### src/rtl/mat_pkg.sv
// mat_pkg: shared widths, default sync marker and FSM state encoding for frame_loader.
package mat_pkg;
   localparam int MAT_ELEMS = 9;
   localparam int DATA_W = 8;
   localparam int IDX_W = $clog2(MAT_ELEMS);
   localparam logic [DATA_W-1:0] SYNC_BYTE_DEF = 8'hA5;
   localparam logic [2:0] S_IDLE = 3'd0, S_LOAD_A = 3'd1, S_LOAD_B = 3'd2, S_CHECK = 3'd3, S_DONE = 3'd4;
   typedef enum logic [2:0] {
      ST_IDLE   = S_IDLE,
      ST_LOAD_A = S_LOAD_A,
      ST_LOAD_B = S_LOAD_B,
      ST_CHECK  = S_CHECK,
      ST_DONE   = S_DONE
   } state_e;
endpackage

### src/rtl/frame_loader_if.sv
// frame_loader_if: byte input, downstream handshake and matrix-pair outputs of frame_loader.
interface frame_loader_if;
   import mat_pkg::*;
   logic [DATA_W-1:0] i_data;
   logic              i_valid;
   logic              i_ready;
   logic [DATA_W-1:0] o_mat_a [MAT_ELEMS];
   logic [DATA_W-1:0] o_mat_b [MAT_ELEMS];
   logic              o_valid;
   logic              o_busy;
   logic              o_err;
   logic              o_overrun;
   modport master (output i_data, i_valid, i_ready,
                   input  o_mat_a, o_mat_b, o_valid, o_busy, o_err, o_overrun);
   modport slave  (input  i_data, i_valid, i_ready,
                   output o_mat_a, o_mat_b, o_valid, o_busy, o_err, o_overrun);
endinterface

### src/rtl/idle_timer.sv
// idle_timer: counts enabled cycles since the last clear and flags expiry at TIMEOUT_CYC-1.
module idle_timer #(
   parameter int unsigned TIMEOUT_CYC = 1200000
) (
   input  logic i_clk,
   input  logic i_rst,
   input  logic i_clear,
   input  logic i_enable,
   output logic o_expired
);
   localparam int W = $clog2(TIMEOUT_CYC + 1);
   logic [W-1:0] cnt_q, cnt_d;
   assign cnt_d = (i_clear || !i_enable) ? '0 : cnt_q + 1'b1;
   assign o_expired = i_enable && cnt_q == W'(TIMEOUT_CYC - 1);
   always_ff @(posedge i_clk or negedge i_rst)
      if (!i_rst) cnt_q <= '0;
      else cnt_q <= cnt_d;
endmodule

### src/rtl/frame_loader.sv
// frame_loader: assembles sync + 18-byte matrix-pair frames from a UART byte stream.
// Define FRAME_CHECKSUM_EN to append and verify a trailing XOR checksum byte (CHECK state).
module frame_loader
   import mat_pkg::*;
#(
   parameter int unsigned       TIMEOUT_CYC = 1200000,
   parameter logic [DATA_W-1:0] SYNC_BYTE   = SYNC_BYTE_DEF
) (
   input logic           i_clk,
   input logic           i_rst,
   frame_loader_if.slave bus
);
`ifdef FRAME_CHECKSUM_EN
   localparam state_e AFTER_B = ST_CHECK;
`else
   localparam state_e AFTER_B = ST_DONE;
`endif
   state_e            state_q, state_d;
   logic [IDX_W-1:0]  idx_q, idx_d;
   logic [DATA_W-1:0] mat_a_q [MAT_ELEMS];
   logic [DATA_W-1:0] mat_b_q [MAT_ELEMS];
   logic              valid_q, valid_d, err_q, err_d, ovr_q, ovr_d;
   logic              loading, expired, last, sync;
   assign loading = state_q inside {ST_LOAD_A, ST_LOAD_B, ST_CHECK};
   assign last    = idx_q == IDX_W'(MAT_ELEMS - 1);
   assign sync    = bus.i_valid && bus.i_data == SYNC_BYTE;
   idle_timer #(.TIMEOUT_CYC(TIMEOUT_CYC)) u_timer (
      .i_clk,
      .i_rst,
      .i_clear  (bus.i_valid || state_d != state_q),
      .i_enable (loading),
      .o_expired(expired)
   );
`ifdef FRAME_CHECKSUM_EN
   logic [DATA_W-1:0] csum_q;
   logic              csum_ok;
   assign csum_ok = bus.i_data == csum_q;
   always_ff @(posedge i_clk or negedge i_rst)
      if (!i_rst) csum_q <= '0;
      else if (state_q inside {ST_LOAD_A, ST_LOAD_B}) csum_q <= bus.i_valid ? csum_q ^ bus.i_data : csum_q;
      else if (state_q != ST_CHECK) csum_q <= '0;
`endif
   // Leaving DONE with i_ready high behaves exactly like IDLE for the same byte.
   always_comb begin
      state_d = state_q;
      idx_d   = idx_q;
      valid_d = valid_q;
      err_d   = 1'b0;
      ovr_d   = 1'b0;
      case (state_q)
         ST_IDLE, ST_DONE: begin
            ovr_d = state_q == ST_DONE && bus.i_valid && !bus.i_ready;
            if (state_q == ST_IDLE || bus.i_ready) begin
               state_d = sync ? ST_LOAD_A : ST_IDLE;
               idx_d   = '0;
               valid_d = 1'b0;
            end
         end
         ST_LOAD_A, ST_LOAD_B: begin
            if (bus.i_valid) begin
               idx_d   = last ? '0 : idx_q + 1'b1;
               state_d = !last ? state_q : (state_q == ST_LOAD_A ? ST_LOAD_B : AFTER_B);
               valid_d = last && state_q == ST_LOAD_B && AFTER_B == ST_DONE;
            end
         end
`ifdef FRAME_CHECKSUM_EN
         ST_CHECK: begin
            if (bus.i_valid) begin
               state_d = csum_ok ? ST_DONE : ST_IDLE;
               valid_d = csum_ok;
               err_d   = !csum_ok;
            end
         end
`endif
         default: ;
      endcase
      if (expired && !bus.i_valid) begin
         state_d = ST_IDLE;
         err_d   = 1'b1;
      end
   end
   always_ff @(posedge i_clk or negedge i_rst)
      if (!i_rst) begin
         state_q <= ST_IDLE;
         idx_q   <= '0;
         valid_q <= 1'b0;
         err_q   <= 1'b0;
         ovr_q   <= 1'b0;
         mat_a_q <= '{default: '0};
         mat_b_q <= '{default: '0};
      end else begin
         state_q <= state_d;
         idx_q   <= idx_d;
         valid_q <= valid_d;
         err_q   <= err_d;
         ovr_q   <= ovr_d;
         if (bus.i_valid && state_q == ST_LOAD_A) mat_a_q[idx_q] <= bus.i_data;
         if (bus.i_valid && state_q == ST_LOAD_B) mat_b_q[idx_q] <= bus.i_data;
      end
   assign bus.o_mat_a   = mat_a_q;
   assign bus.o_mat_b   = mat_b_q;
   assign bus.o_valid   = valid_q;
   assign bus.o_busy    = loading;
   assign bus.o_err     = err_q;
   assign bus.o_overrun = ovr_q;
endmodule
### src/flat_wrapper.sv
// flat-port wrapper written by rule: the top's interface ports become plain ports
module frame_loader_flat import mat_pkg::*;
#(
   parameter int unsigned       TIMEOUT_CYC = 1200000,
   parameter logic [DATA_W-1:0] SYNC_BYTE   = SYNC_BYTE_DEF
)
  (i_clk, i_rst, bus_i_data, bus_i_valid, bus_i_ready, bus_o_mat_a, bus_o_mat_b, bus_o_valid, bus_o_busy, bus_o_err, bus_o_overrun);
  frame_loader_if bus_i ();
  input logic i_clk;
  input logic i_rst;
  input wire logic [$bits(bus_i.i_data)-1:0] bus_i_data;
  input wire logic [$bits(bus_i.i_valid)-1:0] bus_i_valid;
  input wire logic [$bits(bus_i.i_ready)-1:0] bus_i_ready;
  output wire logic [$bits(bus_i.o_mat_a)-1:0] bus_o_mat_a;
  output wire logic [$bits(bus_i.o_mat_b)-1:0] bus_o_mat_b;
  output wire logic [$bits(bus_i.o_valid)-1:0] bus_o_valid;
  output wire logic [$bits(bus_i.o_busy)-1:0] bus_o_busy;
  output wire logic [$bits(bus_i.o_err)-1:0] bus_o_err;
  output wire logic [$bits(bus_i.o_overrun)-1:0] bus_o_overrun;
  assign bus_i.i_data = bus_i_data;
  assign bus_i.i_valid = bus_i_valid;
  assign bus_i.i_ready = bus_i_ready;
  assign bus_o_mat_a = {>>{bus_i.o_mat_a}};
  assign bus_o_mat_b = {>>{bus_i.o_mat_b}};
  assign bus_o_valid = bus_i.o_valid;
  assign bus_o_busy = bus_i.o_busy;
  assign bus_o_err = bus_i.o_err;
  assign bus_o_overrun = bus_i.o_overrun;
  frame_loader #(.TIMEOUT_CYC(TIMEOUT_CYC), .SYNC_BYTE(SYNC_BYTE)) u_core (.i_clk(i_clk), .i_rst(i_rst), .bus(bus_i));
endmodule
### config.mk
export PLATFORM = asap7
export DESIGN_NAME = frame_loader_flat
export DESIGN_NICKNAME = d
export VERILOG_FILES = /design/src/rtl/mat_pkg.sv /design/src/rtl/frame_loader_if.sv /design/src/rtl/idle_timer.sv /design/src/rtl/frame_loader.sv /design/src/flat_wrapper.sv
export SDC_FILE = /design/constraint.sdc
export NUM_CORES = 1
export LEC_CHECK = 0
export BUFFER_PORTS_ARGS = -buffer_cell BUFx2_ASAP7_75t_R
export CAP_MARGIN = 10
export CORE_UTILIZATION = 57
export CORNER = TC
export CTS_CLUSTER_SIZE = 30
export DETAILED_ROUTE_END_ITERATION = 8
export PLACE_DENSITY = 0.81
export REMOVE_ABC_BUFFERS = 1
export SLEW_MARGIN = 10
export SYNTH_ARGS = -nofsm -noshare
export SYNTH_HDL_FRONTEND = slang
export SYNTH_HIERARCHICAL = 1
export SYNTH_MINIMUM_KEEP_SIZE = 0
export SYNTH_SLANG_ARGS = --single-unit
### constraint.sdc
# times in ps, capacitances in fF
create_clock -name i_clk -period 470 [get_ports i_clk]
set_clock_uncertainty 5 [all_clocks]
set_input_delay 94 -clock i_clk [delete_from_list [all_inputs] [get_ports i_clk]]
set_output_delay 94 -clock i_clk [all_outputs]
set_load 3 [all_outputs]
==> impl_metrics.py <==
metrics = {
    "status": {
        "status": "complete, no violations",
    },
    "synthesis": {
        "ys_seq_area_share_pct": 54.6,
        "synth-seq-cells": 175,
        "avgSynthCellArea_sq_um": 0.145,
        "ys_warn_count": 34,
        "synth_area_sq_um": 121,
        "synth_cell_types": 37,
        "synth_cells": 838,
    },
    "grt": {
        "first_global_vias": 7369,
        "grt_overflow": 0,
        "grtUsageTotal_pct": 11.0,
        "grt_pass1_wl_um": 3920,
        "grt_start_max_net_pins": 67,
    },
    "worst_setup_path": {
        "critPathMaxFanout": 17,
        "r2r-end": "u_core/u_timer/cnt_q[19]$_DFF_PN0_",
        "crit_type": "flop to flop",
        "path_cells": "OR4x2 -> OR2x4 -> NOR2x1 -> AND5x1 -> AO221x1 -> INVx1 -> AND2x2 -> AND5x1 -> AO21x2",
        "path_buf_inv": 1,
        "end_kind": "flop",
        "worstPathArrival_ps": 475,
        "crit_path_end": "u_core/u_timer/cnt_q[19]$_DFF_PN0_",
        "crit_family": "simple AND/OR/NAND/NOR gates",
        "r2r.worst_path.cells": 9,
        "regToRegStartpoint": "u_core/u_timer/cnt_q[3]$_DFF_PN0_",
        "critPathMaxStageDelay_ps": 75,
        "start_kind": "flop",
        "cpMostUsedCell": "AND5x1",
        "critPathSlowestCell": "DFFASRHQNx1",
        "required_ps": 542,
        "critical_path.startpoint": "u_core/u_timer/cnt_q[3]$_DFF_PN0_",
        "rrSetupSlack_ps": 67,
        "cp_num_cells": 9,
    },
    "clock_network": {
        "ctsHoldBuffers": 0,
        "numCtsBuffers": 17,
        "clkLatencyLatePin_ps": 85,
        "root_buffer": "BUFx4",
        "cts_sinks": 175,
        "cts_tree": "done",
        "cts_setup_buffers": 0,
        "htreeDepth": 4,
        "clk_pin_slew_worst_paths_ps": 18,
        "cts_buffer_depth": 2,
        "ctsResizeCount": 0,
    },
    "power_and_ir_drop": {
        "pwr-share-comb_pct": 4.7,
        "total_power_mw": 0.679,
        "leakagePower_nw": 119,
        "clkPwrFrac_pct": 53.8,
        "powerDensity_mw_per_mm2": 4690,
        "p_int_mw": 0.472,
        "swShare_pct": 30.5,
        "p_switching_mw": 0.207,
        "seq_power_share_pct": 41.6,
        "ir_drop_uv": 2400,
    },
    "route": {
        "wl_m3_um": 1310,
        "num_vias": 8675,
        "m2_length_um": 905,
        "drc": 0,
        "wl_m4_um": 255,
        "drt_first_pass_iters": 4,
        "drtIter0Drc": 310,
        "routed_wl_um": 2550,
        "via_per_inst": 6.90,
        "wl_per_cell_um": 2.03,
        "ant_nets": 0,
    },
    "job": {
        "drv_cap": 0,
    },
    "cells_and_area": {
        "nets": 1151,
        "syn2layout_area_growth_pct": 19.2,
        "n_antenna_cell": 0,
        "final_cell_mix": "DFFASRHQNx1 (175), TIEHIx1 (175), INVx1 (165)",
        "drive_gt1_share_pct": 26.8,
        "layoutNonFillerInstCount": 1258,
    },
    "place": {
        "placed_cells": 1226,
        "port_buffers": 159,
        "dp_hpwl_um": 1730,
        "gp_congestion": 0.544,
    },
    "timing": {
        "setup_viol": 0,
        "slew_headroom_pct": 47.4,
        "hold_viol_final": 0,
        "finalCritPeriodShare_pct": 85.7,
        "rsz0062_at_grt": "no",
        "layout_min_cycle_time_ps": 403,
        "tightest_slew_ps": 168,
        "fin_tns_setup_ps": 0,
        "slew_violations": 0,
        "fmax_mhz": 2480,
    },
    "hold_path": {
        "hp-class": "input port to asynchronous set/reset pin",
    },
    "die": {
        "die_h_um": 16.6,
        "die_area_sq_um": 275,
        "start_util_pct": 58.4,
        "coreArea_sq_um": 208,
        "rows": 53,
        "pin_count": 160,
        "fp.dieW_um": 16.6,
    },
}
-- metrics by stage --
step,utilization [%],hold slack (ps),instance area [sq um],worst slack [ps]
after floorplan,-,56.0,124,43.6
after global placement,67.1,59.6,139,81.4
after detailed placement,67.1,61.8,139,76.2
after CTS,69.7,22.4,145,69.4
after global routing,69.7,17.9,145,55.3
final,69.7,21.0,145,67.1
-- logic make-up after synthesis --
logic type	synth area share (%)
other cells	0.0720
xor+xnor	0.396
flops	54.6
compound gates	14.7
simple gates	20.0
buf+inv	10.2
fa+ha+maj	0.108
-- synth_stat cells (all sizes together) --
master	n	area share, %
AND2	6	0.43
AND3	84	6.0
AND4	15	1.3
AND5	7	0.96
AO21	78	5.6
AO221	2	0.24
AO31	3	0.58
AO32	2	0.19
AOI21	3	0.29
BUF	58	4.2
DFFASRHQN	175	55
INV	165	5.9
MAJ	1	0.11
NAND2	79	5.8
NAND3	1	0.24
NOR2	10	0.72
NOR3	4	0.53
OA21	81	6.8
OA211	1	0.096
OA31	2	0.36
OAI21	5	0.48
OR2	5	0.38
OR3	27	1.9
OR4	14	1.2
OR5	5	0.49
TIEHI	2	0.072
XOR2	3	0.40
-- power by group through the flow --
stage	Clock [mW]	Combinational, mW	Sequential [mW]
2_1_floorplan	0	0.0118	0.290
3_3_place_gp	0	0.0308	0.290
3_5_place_dp	0	0.0308	0.290
4_1_cts	0.366	0.0309	0.283
5_1_grt	0.377	0.0338	0.282
6_report	0.365	0.0317	0.282
-- per-layer routing --
metal / global-route usage (%) / share of wire (%) / vias to the layer above
M1: - / - / 3128
M2: 26.3 / 35 / 4750
M3: 22.2 / 51 / 671
M4: 2.63 / 10 / 126
M5: 2.96 / 3.1 / 0
M6: 0 / 0 / 0
M7: 0 / 0 / -
-- state kept, by name (all words and copies together) (netlist names) --
signal,flops
u_core/bus.o_valid,1
u_core/idx_q,4
u_core/bus.o_err,1
u_core/bus.o_mat_b,72
u_core/bus.o_mat_a,72
u_core/state_q,3
u_core/u_timer/cnt_q,21
u_core/bus.o_overrun,1
-- final cells by class --
| class | count | area, sq um |
|---|---|---|
| tie | 175 | 7.65 |
| sequential | 175 | 66.3 |
| timing repair buffer | 167 | 12.5 |
| multi-input combinational | 438 | 42.7 |
| clock inverter | 12 | 1.44 |
| fill | 1101 | 63.0 |
| inverter | 165 | 7.22 |
| tap | 106 | 3.09 |
| clock buffer | 20 | 3.92 |
-- worst min path at each step --
stage,from,endpoint,depth (start not counted)
after floorplan,u_core/u_timer/cnt_q[16]$_DFF_PN0_,u_core/u_timer/cnt_q[16]$_DFF_PN0_,1
after global placement,u_core/u_timer/cnt_q[16]$_DFF_PN0_,u_core/u_timer/cnt_q[16]$_DFF_PN0_,1
after detailed placement,u_core/u_timer/cnt_q[16]$_DFF_PN0_,u_core/u_timer/cnt_q[16]$_DFF_PN0_,1
after CTS,i_rst,u_core/bus.o_mat_a[60]$_DFFE_PN0P_,1
after global routing,i_rst,u_core/bus.o_mat_a[60]$_DFFE_PN0P_,1
final,i_rst,u_core/bus.o_mat_a[56]$_DFFE_PN0P_,1
Power figures use the tool's default switching activity.
